This design was run with a modified .lib file in place of the original IHP SG13G2 PDK's. Gate delays, capacitances and power were changed (see the excerpt below), so these are not the results of the original IHP SG13G2. The PDK's .lef, .gds and wire RC files are unchanged.

File: config.mk
export PLATFORM = ihp-sg13g2
export DESIGN_NAME = btn_debounce_flat
export DESIGN_NICKNAME = d
export VERILOG_FILES = /design/src/rtl/btn_debounce_if.sv /design/src/rtl/btn_debounce.sv /design/src/flat_wrapper.sv
export SDC_FILE = /design/constraint.sdc
export NUM_CORES = 1
export LEC_CHECK = 0
export BUFFER_PORTS_ARGS = -buffer_cell sg13g2_buf_2
export CORE_ASPECT_RATIO = 1.2
export CORE_MARGIN = 22
export CORE_UTILIZATION = 50
export CTS_CLUSTER_SIZE = 5
export DETAILED_ROUTE_END_ITERATION = 10
export GPL_TIMING_DRIVEN = 0
export HOLD_SLACK_MARGIN = 0.08
export LIB_FILES = /design/modified/sg13g2_stdcell_typ_1p20V_25C.lib
export PLACE_DENSITY = 0.71
export SKIP_LAST_GASP = 1
export SLEW_MARGIN = 5
export SYNTH_ARGS = -nofsm -noshare
export SYNTH_HDL_FRONTEND = slang
export SYNTH_SLANG_ARGS = --single-unit
File: constraint.sdc
create_clock -name clk -period 0.9 [get_ports clk]
set_clock_uncertainty 0.15 [all_clocks]
set_input_delay 0.135 -clock clk [delete_from_list [all_inputs] [get_ports clk]]
set_output_delay 0.135 -clock clk [all_outputs]
set_load 0.005 [all_outputs]
File: src/rtl/btn_debounce_if.sv
// Push-button conditioning bundle: raw pin in, debounced level and busy flag out.
interface btn_debounce_if;
    logic btn_raw;
    logic btn_clean;
    logic busy;

    modport master (
        output btn_raw,
        input  btn_clean,
        input  busy
    );

    modport slave (
        input  btn_raw,
        output btn_clean,
        output busy
    );
endinterface

File: src/rtl/btn_debounce.sv
// Button debouncer: 2-flop synchronizer feeding a counter-qualified level FSM.
// btn_clean flips only after the synchronized pin holds its new level long enough.
module btn_debounce #(
    parameter int unsigned DEBOUNCE_CYCLES = 1000000,
    parameter int unsigned CNT_W           = 20
) (
    input  logic          clk,
    input  logic          rst,
    btn_debounce_if.slave bus
);
    typedef enum logic [1:0] {
        STABLE_LOW  = 2'd0,
        CHECK_HIGH  = 2'd1,
        STABLE_HIGH = 2'd2,
        CHECK_LOW   = 2'd3
    } state_t;

    localparam logic [CNT_W-1:0] LAST = CNT_W'(DEBOUNCE_CYCLES - 1);

    state_t           state;
    state_t           state_nxt;
    logic [CNT_W-1:0] cnt;
    logic [CNT_W-1:0] cnt_nxt;
    logic             clean;
    logic             clean_nxt;
    logic             s1;
    logic             s2;

    always_ff @(posedge clk) begin
        if (!rst) begin
            s1    <= 1'b0;
            s2    <= 1'b0;
            state <= STABLE_LOW;
            cnt   <= '0;
            clean <= 1'b0;
        end else begin
            s1    <= bus.btn_raw;
            s2    <= s1;
            state <= state_nxt;
            cnt   <= cnt_nxt;
            clean <= clean_nxt;
        end
    end

    // Counter clears on every transition, so it never runs past LAST.
    always_comb begin
        state_nxt = state;
        cnt_nxt   = cnt;
        clean_nxt = clean;
        case (state)
            STABLE_LOW: begin
                clean_nxt = 1'b0;
                if (s2) begin
                    state_nxt = CHECK_HIGH;
                    cnt_nxt   = '0;
                end
            end
            CHECK_HIGH: begin
                if (!s2) begin
                    state_nxt = STABLE_LOW;
                    cnt_nxt   = '0;
                end else if (cnt == LAST) begin
                    state_nxt = STABLE_HIGH;
                    clean_nxt = 1'b1;
                    cnt_nxt   = '0;
                end else begin
                    cnt_nxt = cnt + CNT_W'(1);
                end
            end
            STABLE_HIGH: begin
                clean_nxt = 1'b1;
                if (!s2) begin
                    state_nxt = CHECK_LOW;
                    cnt_nxt   = '0;
                end
            end
            CHECK_LOW: begin
                if (s2) begin
                    state_nxt = STABLE_HIGH;
                    cnt_nxt   = '0;
                end else if (cnt == LAST) begin
                    state_nxt = STABLE_LOW;
                    clean_nxt = 1'b0;
                    cnt_nxt   = '0;
                end else begin
                    cnt_nxt = cnt + CNT_W'(1);
                end
            end
            default: begin
                state_nxt = STABLE_LOW;
                cnt_nxt   = '0;
                clean_nxt = 1'b0;
            end
        endcase
    end

    assign bus.btn_clean = clean;
    assign bus.busy      = (state == CHECK_HIGH) || (state == CHECK_LOW);
endmodule

File: src/flat_wrapper.sv
// flat-port wrapper written by rule: the top's interface ports become plain ports
module btn_debounce_flat 
#(
    parameter int unsigned DEBOUNCE_CYCLES = 1000000,
    parameter int unsigned CNT_W           = 20
)
  (clk, rst, bus_btn_raw, bus_btn_clean, bus_busy);
  btn_debounce_if bus_i ();
  input  logic clk;
  input  logic rst;
  input wire logic [$bits(bus_i.btn_raw)-1:0] bus_btn_raw;
  output wire logic [$bits(bus_i.btn_clean)-1:0] bus_btn_clean;
  output wire logic [$bits(bus_i.busy)-1:0] bus_busy;
  assign bus_i.btn_raw = bus_btn_raw;
  assign bus_btn_clean = bus_i.btn_clean;
  assign bus_busy = bus_i.busy;
  btn_debounce #(.DEBOUNCE_CYCLES(DEBOUNCE_CYCLES), .CNT_W(CNT_W)) u_core (.clk(clk), .rst(rst), .bus(bus_i));
endmodule
File: ihp-sg13g2_excerpts/config.mk
# Some lines of ihp-sg13g2/config.mk
# A value set with ?= is a default, which the design's own settings replace.
export DONT_USE_CELLS += \
sg13g2_lgcp_1 \
sg13g2_sighold \
sg13g2_slgcp_1 \
sg13g2_dfrbp_2
export CORE_MARGIN ?= 17.5
export PLACE_DENSITY ?= 0.65
export MIN_ROUTING_LAYER    ?= Metal2
export MAX_ROUTING_LAYER    ?= Metal5
File: ihp-sg13g2_excerpts/tech.lef
# Some lines of ihp-sg13g2/lef/sg13g2_tech.lef
LAYER Metal1
  TYPE ROUTING ;
  DIRECTION HORIZONTAL ;
  PITCH 0.42 ;
  WIDTH 0.16 ;
END Metal1
LAYER Metal2
  TYPE ROUTING ;
  DIRECTION VERTICAL ;
  PITCH 0.48 ;
  WIDTH 0.20 ;
END Metal2
LAYER Metal3
  TYPE ROUTING ;
  DIRECTION HORIZONTAL ;
  PITCH 0.42 ;
  WIDTH 0.20 ;
END Metal3
LAYER Metal4
  TYPE ROUTING ;
  DIRECTION VERTICAL ;
  PITCH 0.48 ;
  WIDTH 0.20 ;
END Metal4
LAYER Metal5
  TYPE ROUTING ;
  DIRECTION HORIZONTAL ;
  PITCH 0.42 ;
  WIDTH 0.20 ;
END Metal5
# Some lines of ihp-sg13g2/lef/sg13g2_stdcell.lef
SITE CoreSite
  CLASS CORE ;
  SIZE 0.48 BY 3.78 ;
END CoreSite
File: ihp-sg13g2_excerpts/setRC.tcl
# Some lines of ihp-sg13g2/setRC.tcl
# kohm/um and pF/um, for estimates until the routed wires are extracted.
set_layer_rc -layer Metal2 -resistance 2.53519E-03 -capacitance 1.69121E-04
set_layer_rc -layer Metal3 -resistance 1.54329E-03 -capacitance 1.82832E-04
set_layer_rc -layer Metal4 -resistance 6.31424E-04 -capacitance 1.66454E-04
set_layer_rc -layer Metal5 -resistance 6.84051E-04 -capacitance 8.57431E-05
set_wire_rc -signal -resistance 2.07259E-03 -capacitance 1.73072E-04
set_wire_rc -clock -resistance 2.48603E-03 -capacitance 1.44812E-04
File: ihp-sg13g2_excerpts/modified/cells.lib
/* modified .lib (not the original values) */
/* An excerpt, not the whole library; the values are the modified ones that the flow read. It holds,
   for a selection of cell families, the type with the most instances after synthesis (run 1). Some
   cells of the worst setup path after synthesis (run 1) are included. Some of that path's arcs have
   their delay table, with only the index points near the path's slews and loads. Of an arc's
   conditions, only those that set its delay on the path are kept. The other tables are samples, cut
   to their first index points. Everything else is left out. */
/* /design/modified/sg13g2_stdcell_typ_1p20V_25C.lib (modified) */
library (sg13g2_stdcell_typ_1p20V_25C) {
  delay_model : table_lookup;
  capacitive_load_unit (1,pf);
  leakage_power_unit : "1pW";
  time_unit : "1ns";
  voltage_unit : "1V";
  nom_voltage : 1.2;
  power_lut_template (POWER_7x7ds1) {
    variable_1 : input_transition_time;
    variable_2 : total_output_net_capacitance;
  }
  lu_table_template (TIMING_DELAY_7x7ds1) {
    variable_1 : input_net_transition;
    variable_2 : total_output_net_capacitance;
  }
  power_lut_template (passive_POWER_7x1ds1) {
    variable_1 : input_transition_time;
  }
  cell (sg13g2_a21oi_1) {
    area : 9.072;
    cell_leakage_power : 65.2519;
    pin (Y) {
      direction : "output";
      function : "!((A1*A2)+B1)";
      timing () {
        related_pin : "A1";
        timing_sense : negative_unate;
        timing_type : combinational;
        cell_rise (TIMING_DELAY_7x7ds1) {
          index_1 ("0.0186, 0.0966, 0.174");
          index_2 ("0.001, 0.0234");
          values ( \
            "0.0483175, 0.184064", \
            "0.0748272, 0.217497", \
            "0.0893387, 0.245606" \
          );
        }
      }
      internal_power () {
        related_pin : "B1";
        rise_power (POWER_7x7ds1) {
          index_1 ("0.0186, 0.0966, 0.174");
          index_2 ("0.001, 0.0234, 0.039");
          values ( \
            "0.0034615, 0.00415215, 0.00408844", \
            "0.00336975, 0.00376802, 0.00384215", \
            "0.00360745, 0.00364986, 0.0037417" \
          );
        }
      }
    }
    pin (A1) {
      direction : "input";
      capacitance : 0.00268239;
    }
    pin (A2) {
      direction : "input";
      capacitance : 0.00271405;
    }
    pin (B1) {
      direction : "input";
      capacitance : 0.00256168;
    }
  }
  cell (sg13g2_and2_1) {
    area : 9.072;
    cell_leakage_power : 67.4289;
    pin (X) {
      direction : "output";
      function : "(A*B)";
      timing () {
        related_pin : "B";
        timing_sense : positive_unate;
        timing_type : combinational;
        cell_rise (TIMING_DELAY_7x7ds1) {
          index_1 ("0.0186, 0.0966, 0.174");
          index_2 ("0.001, 0.0234");
          values ( \
            "0.0481878, 0.0950008", \
            "0.0692118, 0.116562", \
            "0.0835448, 0.131709" \
          );
        }
      }
    }
    pin (A) {
      direction : "input";
      capacitance : 0.00180522;
    }
    pin (B) {
      direction : "input";
      capacitance : 0.00180065;
    }
  }
  cell (sg13g2_buf_1) {
    area : 7.2576;
    cell_leakage_power : 51.849;
    pin (X) {
      direction : "output";
      function : "A";
      timing () {
        related_pin : "A";
        timing_sense : positive_unate;
        timing_type : combinational;
        cell_rise (TIMING_DELAY_7x7ds1) {
          index_1 ("0.0186, 0.0966");
          index_2 ("0.001, 0.0234, 0.039");
          values ( \
            "0.0318086, 0.0738016, 0.10169", \
            "0.0531036, 0.0955059, 0.12344" \
          );
        }
      }
    }
    pin (A) {
      direction : "input";
      capacitance : 0.00178808;
    }
  }
  cell (sg13g2_dfrbpq_1) {
    area : 48.9888;
    cell_leakage_power : 260.363;
    pin (Q) {
      direction : "output";
      function : "IQ";
      timing () {
        related_pin : "CLK";
        timing_sense : non_unate;
        timing_type : rising_edge;
        cell_fall (TIMING_DELAY_7x7ds1) {
          index_1 ("0.0186, 0.0966");
          index_2 ("0.001, 0.0234");
          values ( \
            "0.0910282, 0.12338", \
            "0.113217, 0.145643" \
          );
        }
      }
    }
    pin (CLK) {
      direction : "input";
      capacitance : 0.00254811;
      internal_power () {
        rise_power (passive_POWER_7x1ds1) {
          index_1 ("0.0186, 0.0966");
          values ( \
            "0.013919, 0.0134322" \
          );
        }
      }
    }
    pin (D) {
      direction : "input";
      capacitance : 0.00130605;
    }
    pin (RESET_B) {
      direction : "input";
      capacitance : 0.00467973;
    }
    ff (IQ,IQN) {
      clear : "RESET_B'";
      clocked_on : "CLK";
      next_state : "D";
    }
  }
  cell (sg13g2_inv_1) {
    area : 5.4432;
    cell_leakage_power : 24.5712;
    pin (Y) {
      direction : "output";
      function : "!(A)";
      timing () {
        related_pin : "A";
        timing_sense : negative_unate;
        timing_type : combinational;
        cell_rise (TIMING_DELAY_7x7ds1) {
          index_1 ("0.0186, 0.0966, 0.174");
          index_2 ("0.001, 0.0234");
          values ( \
            "0.0111049, 0.0458443", \
            "0.02151, 0.0687847", \
            "0.026708, 0.0869562" \
          );
        }
      }
    }
    pin (A) {
      direction : "input";
      capacitance : 0.0026954;
    }
  }
  cell (sg13g2_mux2_1) {
    area : 18.144;
    cell_leakage_power : 184.754;
    pin (X) {
      direction : "output";
      function : "(!S*A0)+(S*A1)";
      timing () {
        related_pin : "S";
        timing_sense : negative_unate;
        timing_type : combinational;
        when : "(A0 * !A1)";
        cell_rise (TIMING_DELAY_7x7ds1) {
          index_1 ("0.0966, 0.174");
          index_2 ("0.001, 0.0234");
          values ( \
            "0.102715, 0.150564", \
            "0.117005, 0.164836" \
          );
        }
      }
    }
    pin (A0) {
      direction : "input";
      capacitance : 0.00272494;
    }
    pin (A1) {
      direction : "input";
      capacitance : 0.00282692;
    }
    pin (S) {
      direction : "input";
      capacitance : 0.0049493;
    }
  }
  cell (sg13g2_nand3_1) {
    area : 9.072;
    cell_leakage_power : 56.6701;
    pin (Y) {
      direction : "output";
      function : "!(A*B*C)";
      timing () {
        related_pin : "B";
        timing_sense : negative_unate;
        timing_type : combinational;
        cell_fall (TIMING_DELAY_7x7ds1) {
          index_1 ("0.0966, 0.174, 0.3294");
          index_2 ("0.001, 0.0234");
          values ( \
            "0.0808869, 0.227526", \
            "0.0983656, 0.259703", \
            "0.121933, 0.314698" \
          );
        }
      }
    }
    pin (A) {
      direction : "input";
      capacitance : 0.0024766;
    }
    pin (B) {
      direction : "input";
      capacitance : 0.00258816;
    }
    pin (C) {
      direction : "input";
      capacitance : 0.00256209;
    }
  }
  cell (sg13g2_nor2_1) {
    area : 7.2576;
    cell_leakage_power : 47.2664;
    pin (Y) {
      direction : "output";
      function : "!(A+B)";
    }
    pin (A) {
      direction : "input";
      capacitance : 0.00212848;
    }
    pin (B) {
      direction : "input";
      capacitance : 0.00204334;
    }
  }
  cell (sg13g2_nor4_2) {
    area : 21.7728;
    pin (Y) {
      direction : "output";
      function : "!(A+B+C+D)";
      timing () {
        related_pin : "C";
        timing_sense : negative_unate;
        timing_type : combinational;
        cell_rise (TIMING_DELAY_7x7ds1) {
          index_1 ("0.0186, 0.0966, 0.174");
          index_2 ("0.001, 0.0468");
          values ( \
            "0.0823406, 0.329855", \
            "0.103649, 0.353366", \
            "0.117972, 0.375225" \
          );
        }
      }
    }
    pin (A) {
      direction : "input";
      capacitance : 0.00403122;
    }
    pin (B) {
      direction : "input";
      capacitance : 0.00400201;
    }
    pin (C) {
      direction : "input";
      capacitance : 0.00397044;
    }
    pin (D) {
      direction : "input";
      capacitance : 0.00387378;
    }
  }
  cell (sg13g2_o21ai_1) {
    area : 9.072;
    cell_leakage_power : 45.5904;
    pin (Y) {
      direction : "output";
      function : "!((A1+A2)*B1)";
      timing () {
        related_pin : "A1";
        timing_sense : negative_unate;
        timing_type : combinational;
        cell_rise (TIMING_DELAY_7x7ds1) {
          index_1 ("0.0186, 0.0966, 0.174");
          index_2 ("0.001, 0.0234, 0.039");
          values ( \
            "0.0387681, 0.129704, 0.191971", \
            "0.055302, 0.148499, 0.21093", \
            "0.0660527, 0.164584, 0.227243" \
          );
        }
      }
      internal_power () {
        related_pin : "B1";
        rise_power (POWER_7x7ds1) {
          index_1 ("0.0186, 0.0966");
          index_2 ("0.001, 0.0234, 0.039");
          values ( \
            "0.00205411, 0.00267701, 0.00266777", \
            "0.00186809, 0.00239073, 0.002438" \
          );
        }
      }
    }
    pin (A1) {
      direction : "input";
      capacitance : 0.00259609;
    }
    pin (A2) {
      direction : "input";
      capacitance : 0.00257226;
    }
    pin (B1) {
      direction : "input";
      capacitance : 0.00247142;
    }
  }
  cell (sg13g2_or4_1) {
    area : 14.5152;
    cell_leakage_power : 59.5723;
    pin (X) {
      direction : "output";
      function : "(A+B+C+D)";
      timing () {
        related_pin : "A";
        timing_sense : positive_unate;
        timing_type : combinational;
        cell_fall (TIMING_DELAY_7x7ds1) {
          index_1 ("0.0186, 0.0966");
          index_2 ("0.001, 0.0234");
          values ( \
            "0.173282, 0.254162", \
            "0.197634, 0.278494" \
          );
        }
      }
    }
    pin (A) {
      direction : "input";
      capacitance : 0.00214792;
    }
    pin (B) {
      direction : "input";
      capacitance : 0.00207263;
    }
    pin (C) {
      direction : "input";
      capacitance : 0.00204544;
    }
    pin (D) {
      direction : "input";
      capacitance : 0.0019773;
    }
  }
  cell (sg13g2_tiehi) {
    area : 7.2576;
    cell_leakage_power : 34.259;
    pin (L_HI) {
      direction : "output";
      function : "1";
    }
  }
  cell (sg13g2_xnor2_1) {
    area : 14.5152;
    cell_leakage_power : 74.0115;
    pin (Y) {
      direction : "output";
      function : "!(A^B)";
      timing () {
        related_pin : "A";
        timing_sense : non_unate;
        timing_type : combinational;
        cell_rise (TIMING_DELAY_7x7ds1) {
          index_1 ("0.0186, 0.0966");
          index_2 ("0.001, 0.0234");
          values ( \
            "0.0304618, 0.104392", \
            "0.0458852, 0.122406" \
          );
        }
      }
    }
    pin (A) {
      direction : "input";
      capacitance : 0.00489096;
    }
    pin (B) {
      direction : "input";
      capacitance : 0.00442683;
    }
  }
}
The following results are with the modified .lib, not the original.
* Yosys cells after proc, flatten, opt, wreduce, memory -nomap -nowiden
Index checks and enable logic that the tools add are counted.
Storage, ports and cells: register bits after elaboration 25, input port bits 3, output and inout port bits 2, word-level logic and storage cells 41
Operators by class: $add $sub $neg 1, equality and inequality tests 12, multiplexer cells 18, reductions and logical operators 5
Operators by type and width (number):
- $mux W20 | 5
- $pmux W20 S4 | 1
- $add A20 B1 Y20 const B | 1
- $eq A20 B20 Y1 const B | 1
- $mux W2 | 6
- $ne A2 B1 Y1 const B | 4
- $pmux W2 S4 | 1
- $reduce_and A4 Y1 | 2
- $eq A2 B2 Y1 const B | 2
- $mux W1 | 4
- $ne A2 B2 Y1 const B | 2
- $pmux W1 S4 | 1
- $ne A3 B1 Y1 const B | 1
- $ne A3 B3 Y1 const B | 1
- $eq A2 B1 Y1 const B | 1
- $logic_not A2 Y1 | 1
- $reduce_and A2 Y1 | 1
- $logic_or A1 B1 Y1 | 1

* Logic depth before layout (Yosys ltp)
Gate-level depths: netlist (run 1).
word-level depth 4, mapped depth 6, mapped depth without buffers 5

* Worst setup path after synthesis (run 1)
Ideal clock, no wire load.
kind reg2reg, start point register u_core.cnt[10], end point register u_core.state[1], setup time 0.067 ns, data arrival time 0.718 ns, required time 0.683 ns, path slack -0.035 ns, cell stages (with the launch flop) 6, buffers on the path 0, clock period less this slack 0.935 ns, cell sequence dfrbpq_1 -> or4_1 -> nor4_2 -> nand3_1 -> mux2_1 -> and2_1
Between the ends: word-level cells in the longest chain between the ends 3, elaborated cells on any way between the ends 4, classes of those cells eq/ne (3); reduce/logical (1)
RTL lines:
- from (decl) | RTL line btn_debounce.sv:22 | logic [CNT_W-1:0] cnt;
- from (signal assigned) | RTL line btn_debounce.sv:40 | cnt <= cnt_nxt;
- $eq A20 B20 Y1 (*) | RTL line btn_debounce.sv:62, btn_debounce.sv:81
- $ne A3 B3 Y1 (no source line) or $ne A3 B1 Y1 (tied branches)
- $reduce_and A4 Y1 (no source line) (*)
- to (signal assigned) | RTL line btn_debounce.sv:39 | state <= state_nxt;
- to (decl) | RTL line btn_debounce.sv:20 | state_t state;
Mark *: on every way between the ends. The rest lies on a longest branch, timed or not. A chain may end at the register's enable or synchronous reset.

* Worst setup path after layout (run 1)
start point register u_core.cnt[0], end point register u_core.state[1]
The elaborated chain is that of the path after synthesis.

* Cells and area after synthesis (run 1), for the excerpt's cell types
Cells by type:
- dfrbpq_1 | number 25, total area 1224.7 sq um
- a21oi_1 | number 21, total area 190.5 sq um
- o21ai_1 | number 18, total area 163.3 sq um
- nor2_1 | number 15, total area 108.9 sq um
- nand3_1 | number 12, total area 108.9 sq um
- inv_1 | number 9, total area 49.0 sq um
- and2_1 | number 6, total area 54.4 sq um
- xnor2_1 | number 5, total area 72.6 sq um
- buf_1 | number 5, total area 36.3 sq um
- nor4_2 | number 2, total area 43.5 sq um
- mux2_1 | number 2, total area 36.3 sq um
- or4_1 | number 2, total area 29.0 sq um
- tiehi | number 1, total area 7.3 sq um
- types not in the excerpt (15) | number 48, total area 475.3 sq um
- total | number 171, total area 2600.0 sq um

* Slew, load and delay along the worst setup path after synthesis (run 1)
Ideal clock, no wire load.
Launch: kind reg2reg, launch clock arrival 0.0000 ns
Arc by arc:
- dfrbpq_1 | timing arc CLK -> Q, edge in and out rise -> fall, slew at the input 0.0000 ns, fanout 5, load 0.0121 pF, cell delay 0.1018 ns
- or4_1 | timing arc A -> X, edge in and out fall -> fall, slew at the input 0.0274 ns, fanout 1, load 0.0040 pF, cell delay 0.1867 ns
- nor4_2 | timing arc C -> Y, edge in and out fall -> rise, slew at the input 0.0420 ns, fanout 3, load 0.0080 pF, cell delay 0.1267 ns
- nand3_1 | timing arc B -> Y, edge in and out rise -> fall, slew at the input 0.1184 ns, fanout 3, load 0.0099 pF, cell delay 0.1454 ns
- mux2_1 | timing arc S -> X, edge in and out fall -> rise, slew at the input 0.1151 ns, fanout 1, load 0.0018 pF, cell delay 0.1079 ns
- and2_1 | timing arc B -> X, edge in and out rise -> rise, slew at the input 0.0197 ns, fanout 1, load 0.0013 pF, cell delay 0.0491 ns
End of the path: data arrival time 0.7177 ns, required time 0.6828 ns, path slack -0.0349 ns

The following results are with the modified .lib, not the original.
==> results of run 1 <==
## logic make-up (layout without fill, tap and decap cells)
group                  after synthesis  after routing  share of synthesized area
AND/OR/NAND/NOR                     81             81                     0.2980
AO/OA/AOI/OAI                       41             41                     0.1444
flip-flops                          25             25                     0.4711
buffers and inverters               15             92                    0.03629
XOR/XNOR                             6              6                    0.03350
multiplexers                         2              2                    0.01396
other                                1             25                   0.002791
## synthesized netlist by cell type (all sizes together), types with 2 or more instances
| master | number | share of area |
|---|---|---|
| nand3 | 12 | 0.042 |
| xnor2 | 5 | 0.028 |
| or4 | 2 | 0.011 |
| or2 | 2 | 0.0070 |
| nor3 | 6 | 0.024 |
| nand2b | 4 | 0.014 |
| a21oi | 21 | 0.073 |
| nand4 | 8 | 0.033 |
| and2 | 6 | 0.021 |
| nor2 | 16 | 0.046 |
| nand2 | 11 | 0.031 |
| and3 | 2 | 0.0098 |
| o21ai | 18 | 0.063 |
| inv | 9 | 0.019 |
| buf | 6 | 0.017 |
| dfrbpq | 25 | 0.47 |
| nor4 | 9 | 0.046 |
| a22oi | 2 | 0.0083 |
| mux2 | 2 | 0.014 |
## path summary, 6_finish.rpt
| kind | start | end | cells after the start |
|---|---|---|---|
| worst min-delay path | u_core.cnt[2]$_SDFFE_PN0P_ | u_core.cnt[2]$_SDFFE_PN0P_ | 2 |
| worst max register to register | u_core.cnt[0]$_SDFFE_PN0P_ | u_core.state[1]$_SDFFE_PN0P_ | 8 |
| worst max-delay path | u_core.cnt[0]$_SDFFE_PN0P_ | u_core.state[1]$_SDFFE_PN0P_ | 8 |
| worst min register to register | u_core.cnt[2]$_SDFFE_PN0P_ | u_core.cnt[2]$_SDFFE_PN0P_ | 2 |
## registers in the layout, summed over array words and instances, names as in the netlist
register              count
u_core.s1                 1
u_core.s2                 1
u_core.cnt               20
u_core.bus.btn_clean      1
u_core.state              2
## worst max-delay path, cell delays in order, from the launching register on
cell      delay [ns]
dfrbpq_2        0.12
nand3_1         0.08
buf_2           0.06
buf_2           0.05
nor4_2          0.17
nand3_1         0.11
buf_2           0.08
mux2_1          0.09
and2_1          0.05
## what timing repair did
action,in CTS,in global routing
gates resized for setup,18,35
hold buffers,13,0
setup endpoints to repair,20,21
setup buffers,27,17
pin swaps,19,22
hold endpoints to repair,13,0
## per-stage QoR
stage	worst slack (ns)	utilization	TNS (ns)
CTS	-0.07763	0.7015	-0.3684
detailed placement	-0.1943	0.5857	-2.429
floorplan	-0.006725	-	-0.01231
global placement	-0.1652	0.5739	-1.420
finish	-0.1176	0.7574	-1.214
global route	-0.1672	0.7574	-1.988
## area by class of cell
cell class / instances / area [um2] / area share
multi-input cells: 130 / 1410 / 0.3772
flip-flops and latches: 25 / 1250 / 0.3345
repair buffers: 69 / 711.2 / 0.1903
tie cells: 25 / 181.4 / 0.04854
clock buffers: 5 / 72.58 / 0.01942
inverters: 9 / 48.99 / 0.01311
plain buffers: 6 / 47.17 / 0.01262
clock inverters: 3 / 16.33 / 0.004369
## power by group through the flow
stage / combinational [W] / clock, W / sequential (W)
CTS: 0.0000728 / 0.000506 / 0.00191
finish: 0.0000819 / 0.000503 / 0.00191
detailed placement: 0.0000592 / 0 / 0.00192
floorplan: 0.0000361 / 0 / 0.00192
global placement: 0.0000527 / 0 / 0.00192
global route: 0.0000888 / 0.000548 / 0.00191
## per-layer routing
layer,share of wire,vias up
Metal5,0,-
Metal4,0.12,0
Metal3,0.36,152
Metal2,0.52,764
Metal1,-,811
==> flow_summary.toml, run 1 <==
[run_status]
outcome = "finished, violations left"
violations = "setup timing"

[hold_path]
hold_class = "flip-flop to flip-flop"

[global_route]
gr-usage-metal3 = 0.07895
grt_pass1_wl_um = 9050
grt_overflow_total = 0
grt_max_degree = 9
grtUsagemetal2 = 0.1659
antenna_found_initial = 0
gr-max-usage-layer = "Metal2"
grt.total_usage = 0.05882
grt_pass1_vias = 1446
gr-usage-metal4 = 0.001754

[power_and_ir_drop]
p_leak_nw = 55.28
total_power_w = 0.002495
p_int_w = 0.002209
switching_share = 0.1145
pwr-share-clk = 0.202
powerDensity_nw_per_um2 = 667.4
p_sw_w = 0.0002855
combPwrFrac = 0.033
seq_power_share = 0.765
ir_drop_mv = 19.41

[sta]
hold_viol_final = 0
period_share = 1.131
rsz0062_at_grt = "true"
drv_fanout = 0
slew_headroom = 0.9366
setup_ws_ns = -0.1176
slew_violations = 0
setup_viol = 15
period_minus_slack_ns = 1.018
whs_ns = 0.08632
fmax_mhz = 982.7
worst_slew_pin_slew_ns = 0.1590

[cells_and_area]
final_common_cell = "buf_1"
layout.cells.non_filler = 272
antenna_cells = 0
design_area_um2 = 3738
final_nets = 274
synthToLayoutAreaGrowth_pct = 43.75
final_cell_mix = "buf_1 (39), tiehi (25), buf_2 (18), o21ai_1 (18), a21oi_1 (16)"
drive_gt1_frac = 0.2463
n_fill_cell = 208

[cts]
cts_tree = "built"
root_buffer = "buf_4"
clockBufferDepth = 2
numCtsBuffers = 5
insertion_delay_ns = 0.12
cts.sinks = 25
htree_levels = 2
path_clk_slew_ns = 0.03

[routing]
drc_errors = 0
drt_iter0_drc = 219
wl_metal2_um = 3260
avgViaCountPerCell = 6.349
wl_per_cell_um = 23.10
drt_pass1_iterations = 4
wl_um = 6284
ant_nets = 0
num_vias = 1727
dr_wl_metal4_um = 762
wl_metal3_um = 2261

[floorplan]
fp.dieW_um = 109.8
floorplan.initialDensity = 0.5268
taps = 0
core-area_um2 = 4935
row_count = 20
die_area_um2 = 13510
io_pins = 5
fp.dieH_um = 123.0

[synthesis]
avgSynthCellArea_um2 = 15.20
ys_seq_elements = 25
synth.yosys.warnings = 1
syn-cell-area_um2 = 2600
synth-seq-area-share = 0.4711
ys_types = 28
synth-main-ff-cell = "dfrbpq_1"
postSynthCellCount = 171

[placement]
io_buffers = 4
dp.final_hpwl_um = 3603
place.gp.congestion = 0.4672
postPlaceCellArea_um2 = 2890
dp.cells = 207

[worst_setup_path]
critPathMaxFanout = 6
crit_type = "flip-flop to flip-flop"
cp-start-kind = "flip-flop"
end_kind = "flip-flop"
worst-r2r-setup-slack_ns = -0.12
critical_path_arrival_ns = 0.92
cp.required_ns = 0.80

[run]
max_cap_viol_count = 0
(Power assumes the default switching activity.)
==> inputs of run 2 (changes only) <==
--- a/config.mk
+++ b/config.mk
@@ -5,16 +5,16 @@
 export SDC_FILE = /design/constraint.sdc
 export NUM_CORES = 1
 export LEC_CHECK = 0
-export BUFFER_PORTS_ARGS = -buffer_cell sg13g2_buf_2
 export CORE_ASPECT_RATIO = 1.2
 export CORE_MARGIN = 22
-export CORE_UTILIZATION = 50
+export CORE_UTILIZATION = 55
 export CTS_CLUSTER_SIZE = 5
 export DETAILED_ROUTE_END_ITERATION = 10
+export DONT_BUFFER_PORTS = 1
 export GPL_TIMING_DRIVEN = 0
 export HOLD_SLACK_MARGIN = 0.08
 export LIB_FILES = /design/modified/sg13g2_stdcell_typ_1p20V_25C.lib
-export PLACE_DENSITY = 0.71
+export PLACE_DENSITY = 0.76
 export SKIP_LAST_GASP = 1
 export SLEW_MARGIN = 5
 export SYNTH_ARGS = -nofsm -noshare
The following results are with the modified .lib, not the original.
==> flow_summary.toml, run 2 (same netlist as run 1, synthesis figures left out) <==
[cells_and_area]
largest_reg_flops = 20
postLayoutCoreUtil = 0.8271
design_area_um2 = 3707
final_common_cell = "buf_1"
final_nets = 266
regMostFlops = "u_core.cnt"
antenna_cells = 0
drive_gt1_frac = 0.2424
final_cell_mix = "buf_1 (28), tiehi (25), o21ai_1 (18), dlygate4sd3_1 (18), buf_2 (17)"
biggestRegsByFlops = "u_core.cnt: 20 flops, u_core.state: 2 flops"
synthToLayoutAreaGrowth_pct = 42.57

[power_and_ir_drop]
powerDensity_nw_per_um2 = 680.7
ir_drop_mv = 6.233
p_leak_nw = 41.72

[worst_setup_path]
r2r_end = "u_core.bus.btn_clean$_SDFFE_PN0P_"
critPathTopFamily = "simple AND/OR/NAND/NOR gates"
critPathMaxFanout = 3
critical_path_arrival_ns = 0.90
worst-r2r-setup-slack_ns = -0.10
cpMaxStageDelayCell = "nor4_2"
cpPeakStageDelay_ns = 0.18
r2r-start = "u_core.cnt[2]$_SDFFE_PN0P_"
startpoint = "u_core.cnt[2]$_SDFFE_PN0P_"
end_kind = "flip-flop"
reg2regPathDepth = 7
crit_type = "flip-flop to flip-flop"
cp.required_ns = 0.80
path_depth = 7
worstPathCellList = "nand3_1 -> buf_2 -> buf_2 -> nor4_2 -> nand3_1 -> mux2_1 -> a21oi_2"
critPathBufInv = 2
setup.worst_path.end = "u_core.bus.btn_clean$_SDFFE_PN0P_"
cp-start-kind = "flip-flop"

[global_route]
grt_max_degree = 9
antenna_found_initial = 0
grt_pass1_wl_um = 8683
grt.total_usage = 0.06257
grt_pass1_vias = 1438
grt_overflow_total = 0

[floorplan]
row_count = 19
taps = 0
io_pins = 5
die_area_um2 = 12740
core-area_um2 = 4482
fp.dieW_um = 106.8
floorplan.initialDensity = 0.5802
fp.dieH_um = 119.3

[run]
max_cap_viol_count = 0

[sta]
period_share = 1.111
slew_violations = 0
slew_headroom = 0.9329
setup_ws_ns = -0.1001
fmax_mhz = 999.9
rsz0062_at_grt = "true"
whs_ns = 0.07961
hold_viol_final = 0
worst_slew_pin_slew_ns = 0.1682
setup_viol = 17
tns_ns = -0.9966
period_minus_slack_ns = 1.000
drv_fanout = 0

[routing]
drt_pass1_iterations = 4
wl_um = 6744
avgViaCountPerCell = 6.458
drc_errors = 0
drt_iter0_drc = 250
ant_nets = 0
wl_per_cell_um = 25.55
num_vias = 1705

[placement]
postPlaceCellArea_um2 = 2854
dp.final_hpwl_um = 3518
place_ws_ns = -0.2046
io_buffers = 0
place.gp.congestion = 0.4531

[cts]
root_buffer = "buf_4"
path_clk_slew_ns = 0.03
numCtsBuffers = 5
cts_tree = "built"
cts.sinks = 25
htree_levels = 2
insertion_delay_ns = 0.12
clockBufferDepth = 2

[hold_path]
holdPathStages = 2
hold_class = "flip-flop to flip-flop"

[run_status]
violations = "setup timing"
outcome = "finished, violations left"
==> run 2: cell types whose count changed in the layout (fill, tap and decap cells not counted), sizes merged <==
cell,before,now
dlygate4sd3,13,18
buf,67,54
==> run 2: final cells by class <==
type	instances	area (um2)
Multi-Input combinational cell	130	1413
Sequential cell	25	1246
Fill cell	157	774.7
Timing Repair Buffer	61	680.4
Tie cell	25	181.4
Clock buffer	5	72.58
Inverter	9	48.99
Buffer	6	47.17
Clock inverter	3	16.33
==> run 2: metal layers <==
layer,GRT usage,wire (um),vias up
Metal5,0,0,-
Metal4,0,913,0
Metal3,0.08568,2317,144
Metal2,0.1757,3513,770
Metal1,-,-,791
==> run 2: worst reg2reg max path, stage delays in order, from the launching register on <==
cell      delay, ns
dfrbpq_2       0.11
nand3_1        0.07
buf_2          0.06
buf_2          0.05
nor4_2         0.18
nand3_1        0.15
mux2_1         0.11
a21oi_2        0.05
==> run 2: worst min path at each step <==
stage / start / end
after CTS: u_core.cnt[5]$_SDFFE_PN0P_ / u_core.cnt[5]$_SDFFE_PN0P_
after global routing: rst / u_core.cnt[6]$_SDFFE_PN0P_
after detailed placement: u_core.s1$_SDFF_PN0_ / u_core.s2$_SDFF_PN0_
after floorplan: u_core.s1$_SDFF_PN0_ / u_core.s2$_SDFF_PN0_
final: u_core.cnt[1]$_SDFFE_PN0P_ / u_core.cnt[1]$_SDFFE_PN0P_
after global placement: u_core.s1$_SDFF_PN0_ / u_core.s2$_SDFF_PN0_
==> run 2: report_power, final <==
part	internal (W)	switching, W	total, W
logic	0.0000373	0.0000519	0.0000892
registers	0.00191	0.00000306	0.00191
clock network	0.000271	0.000255	0.000526
total	0.00221	0.000310	0.00252
==> run 2: through the flow <==
| step | power, W | instances |
|---|---|---|
| 2_1_floorplan | 0.001957 | 195 |
| 3_3_place_gp | 0.001970 | 195 |
| 3_5_place_dp | 0.001976 | 203 |
| 4_1_cts | 0.002497 | 250 |
| 5_1_grt | 0.002570 | 264 |
| 6_report | 0.002523 | 264 |
==> run 2: repair_timing <==
action / 4_1_cts / 5_1_grt
pin swaps: 20 / 33
hold buffers: 18 / 0
setup endpoints to repair: 20 / 20
setup buffers: 22 / 16
gates resized for setup: 22 / 27
hold endpoints to repair: 13 / 0
==> inputs of run 3 (changes only) <==
--- a/config.mk
+++ b/config.mk
@@ -5,16 +5,18 @@
 export SDC_FILE = /design/constraint.sdc
 export NUM_CORES = 1
 export LEC_CHECK = 0
+export CELL_PAD_IN_SITES_DETAIL_PLACEMENT = 0
+export CELL_PAD_IN_SITES_GLOBAL_PLACEMENT = 1
 export CORE_ASPECT_RATIO = 1.2
 export CORE_MARGIN = 22
-export CORE_UTILIZATION = 55
+export CORE_UTILIZATION = 45
 export CTS_CLUSTER_SIZE = 5
 export DETAILED_ROUTE_END_ITERATION = 10
 export DONT_BUFFER_PORTS = 1
 export GPL_TIMING_DRIVEN = 0
 export HOLD_SLACK_MARGIN = 0.08
 export LIB_FILES = /design/modified/sg13g2_stdcell_typ_1p20V_25C.lib
-export PLACE_DENSITY = 0.76
+export PLACE_DENSITY_LB_ADDON = 0.1
 export SKIP_LAST_GASP = 1
 export SLEW_MARGIN = 5
 export SYNTH_ARGS = -nofsm -noshare
The following results are with the modified .lib, not the original.
==> flow_summary.toml, run 3 (same netlist as run 1, synthesis figures left out) <==
[global_route]
grt_max_degree = 9
grt.total_usage = 0.05923
grt_pass1_wl_um = 9388
antenna_found_initial = 0
grt_overflow_total = 0
grt_pass1_vias = 1486

[floorplan]
core-area_um2 = 5487
die_area_um2 = 14430
floorplan.initialDensity = 0.4739
io_pins = 5
fp.dieH_um = 127.3
row_count = 21
fp.dieW_um = 113.4
taps = 0

[hold_path]
holdPathStages = 2
hold_class = "flip-flop to flip-flop"
hold_end = "u_core.cnt[1]$_SDFFE_PN0P_"
hp-start = "u_core.cnt[1]$_SDFFE_PN0P_"

[worst_setup_path]
cpPeakStageDelay_ns = 0.16
critical_path_arrival_ns = 0.92
crit_type = "flip-flop to flip-flop"
worst-r2r-setup-slack_ns = -0.12
worstPathCellList = "nand3_1 -> buf_2 -> buf_8 -> buf_1 -> or4_1 -> buf_8 -> nor4_2 -> xnor2_1 -> nor2_2"
r2r-start = "u_core.cnt[0]$_SDFFE_PN0P_"
critPathTopFamily = "simple AND/OR/NAND/NOR gates"
cp-start-kind = "flip-flop"
reg2regPathDepth = 9
cpMaxStageDelayCell = "or4_1"
end_kind = "flip-flop"
critPathBufInv = 4
cp.required_ns = 0.80
cpMostUsedCell = "buf_8"
startpoint = "u_core.cnt[0]$_SDFFE_PN0P_"
r2r_end = "u_core.cnt[17]$_SDFFE_PN0P_"
critPathMaxFanout = 6

[sta]
hold_viol_final = 0
slew_headroom = 0.9424
setup_ws_ns = -0.1157
worst_slew_pin_slew_ns = 0.1443
period_minus_slack_ns = 1.016
period_share = 1.129
whs_ns = 0.08021
fmax_mhz = 984.5
setup_viol = 14
tns_ns = -0.8716
slew_violations = 0
drv_fanout = 0
rsz0062_at_grt = "true"

[run_status]
violations = "setup timing"
outcome = "finished, violations left"

[routing]
wl_metal3_um = 2232
drt_iter0_drc = 151
wl_um = 6033
ant_nets = 0
wl_per_cell_um = 22.77
dr_wl_metal4_um = 616
avgViaCountPerCell = 6.049
drt_pass1_iterations = 4
highest_layer = "Metal4"
drc_errors = 0
wl_metal2_um = 3185
num_vias = 1603

[cts]
cts.sinks = 25
clockBufferDepth = 2
insertion_delay_ns = 0.12
path_clk_slew_ns = 0.03
numCtsBuffers = 5
cts_tree = "built"
root_buffer = "buf_4"
htree_levels = 2

[cells_and_area]
final_common_cell = "buf_1"
regMostFlops = "u_core.cnt"
final_nets = 267
drive_gt1_frac = 0.2151
register_area_um2 = 1243
biggestRegsByFlops = "u_core.cnt: 20 flops, u_core.state: 2 flops"
antenna_cells = 0
largest_reg_flops = 20
synthToLayoutAreaGrowth_pct = 41.38
final_cell_mix = "buf_1 (37), tiehi (25), o21ai_1 (18)"
multi_input_area_um2 = 1408
n_fill_cell = 278

[run]
max_cap_viol_count = 0

[power_and_ir_drop]
p_leak_nw = 74.37
total_power_w = 0.002506
ir_drop_mv = 4.515
powerDensity_nw_per_um2 = 681.9

[placement]
dp.final_hpwl_um = 3788
io_buffers = 0
place.gp.congestion = 0.4531
==> run 3: cell count changes in the layout (fill, tap and decap cells not counted), sizes merged <==
cell         change
dlygate4sd3      -4
buf              +5
==> run 3: worst max-delay path by stage <==
stage / endpoint / slack, ns / cells past startpoint
floorplan: u_core.cnt[18]$_SDFFE_PN0P_ / -0.007 / 6
global placement: u_core.cnt[9]$_SDFFE_PN0P_ / -0.20 / 5
detailed placement: u_core.cnt[14]$_SDFFE_PN0P_ / -0.26 / 7
CTS: u_core.state[1]$_SDFFE_PN0P_ / -0.09 / 7
global route: u_core.state[1]$_SDFFE_PN0P_ / -0.17 / 9
finish: u_core.cnt[17]$_SDFFE_PN0P_ / -0.12 / 9
==> run 3: routing by layer <==
layer | GRT usage | vias up
Metal2 | 0.1633 | 719
Metal5 | 0 | -
Metal1 | - | 794
Metal3 | 0.08187 | 90
Metal4 | 0.002357 | 0
==> run 3: final cells by class <==
class | instances | share of cell area
tie cells | 25 | 0.04936
clock buffers | 5 | 0.01974
flip-flops and latches | 25 | 0.3381
repair buffers | 62 | 0.1797
plain buffers | 6 | 0.01234
multi-input cells | 130 | 0.3830
inverters | 9 | 0.01333
clock inverters | 3 | 0.004442
==> run 3: where the power goes <==
| part | internal [W] | switching, W |
|---|---|---|
| sequential | 0.00190 | 0.00000287 |
| combinational | 0.0000356 | 0.0000492 |
| clock | 0.000270 | 0.000243 |
==> run 3: per-stage QoR <==
step | std cells | instance area, um2 | util | setup slack (ns)
final | 265 | 3676 | 0.6700 | -0.1157
after global routing | 265 | 3676 | 0.6700 | -0.1705
after CTS | 254 | 3473 | 0.6329 | -0.09453
after detailed placement | 203 | 2854 | 0.5202 | -0.2641
after global placement | 195 | 2796 | 0.5096 | -0.2027
after floorplan | 195 | 2796 | - | -0.006725
==> run 3: repair_timing <==
item / 4_1_cts / 5_1_grt
setup endpoints to repair: 20 / 21
hold buffers: 14 / 0
resized for setup: 21 / 24
hold endpoints to repair: 14 / 0
pin swaps: 18 / 12
setup buffers: 29 / 11
==> run 3: worst reg2reg max path: stages (launching register included) <==
cell and delay (ns):
dfrbpq_2 0.11, nand3_1 0.08, buf_2 0.06, buf_8 0.05, buf_1 0.05, or4_1 0.16, buf_8 0.05, nor4_2 0.15
xnor2_1 0.07, nor2_2 0.03
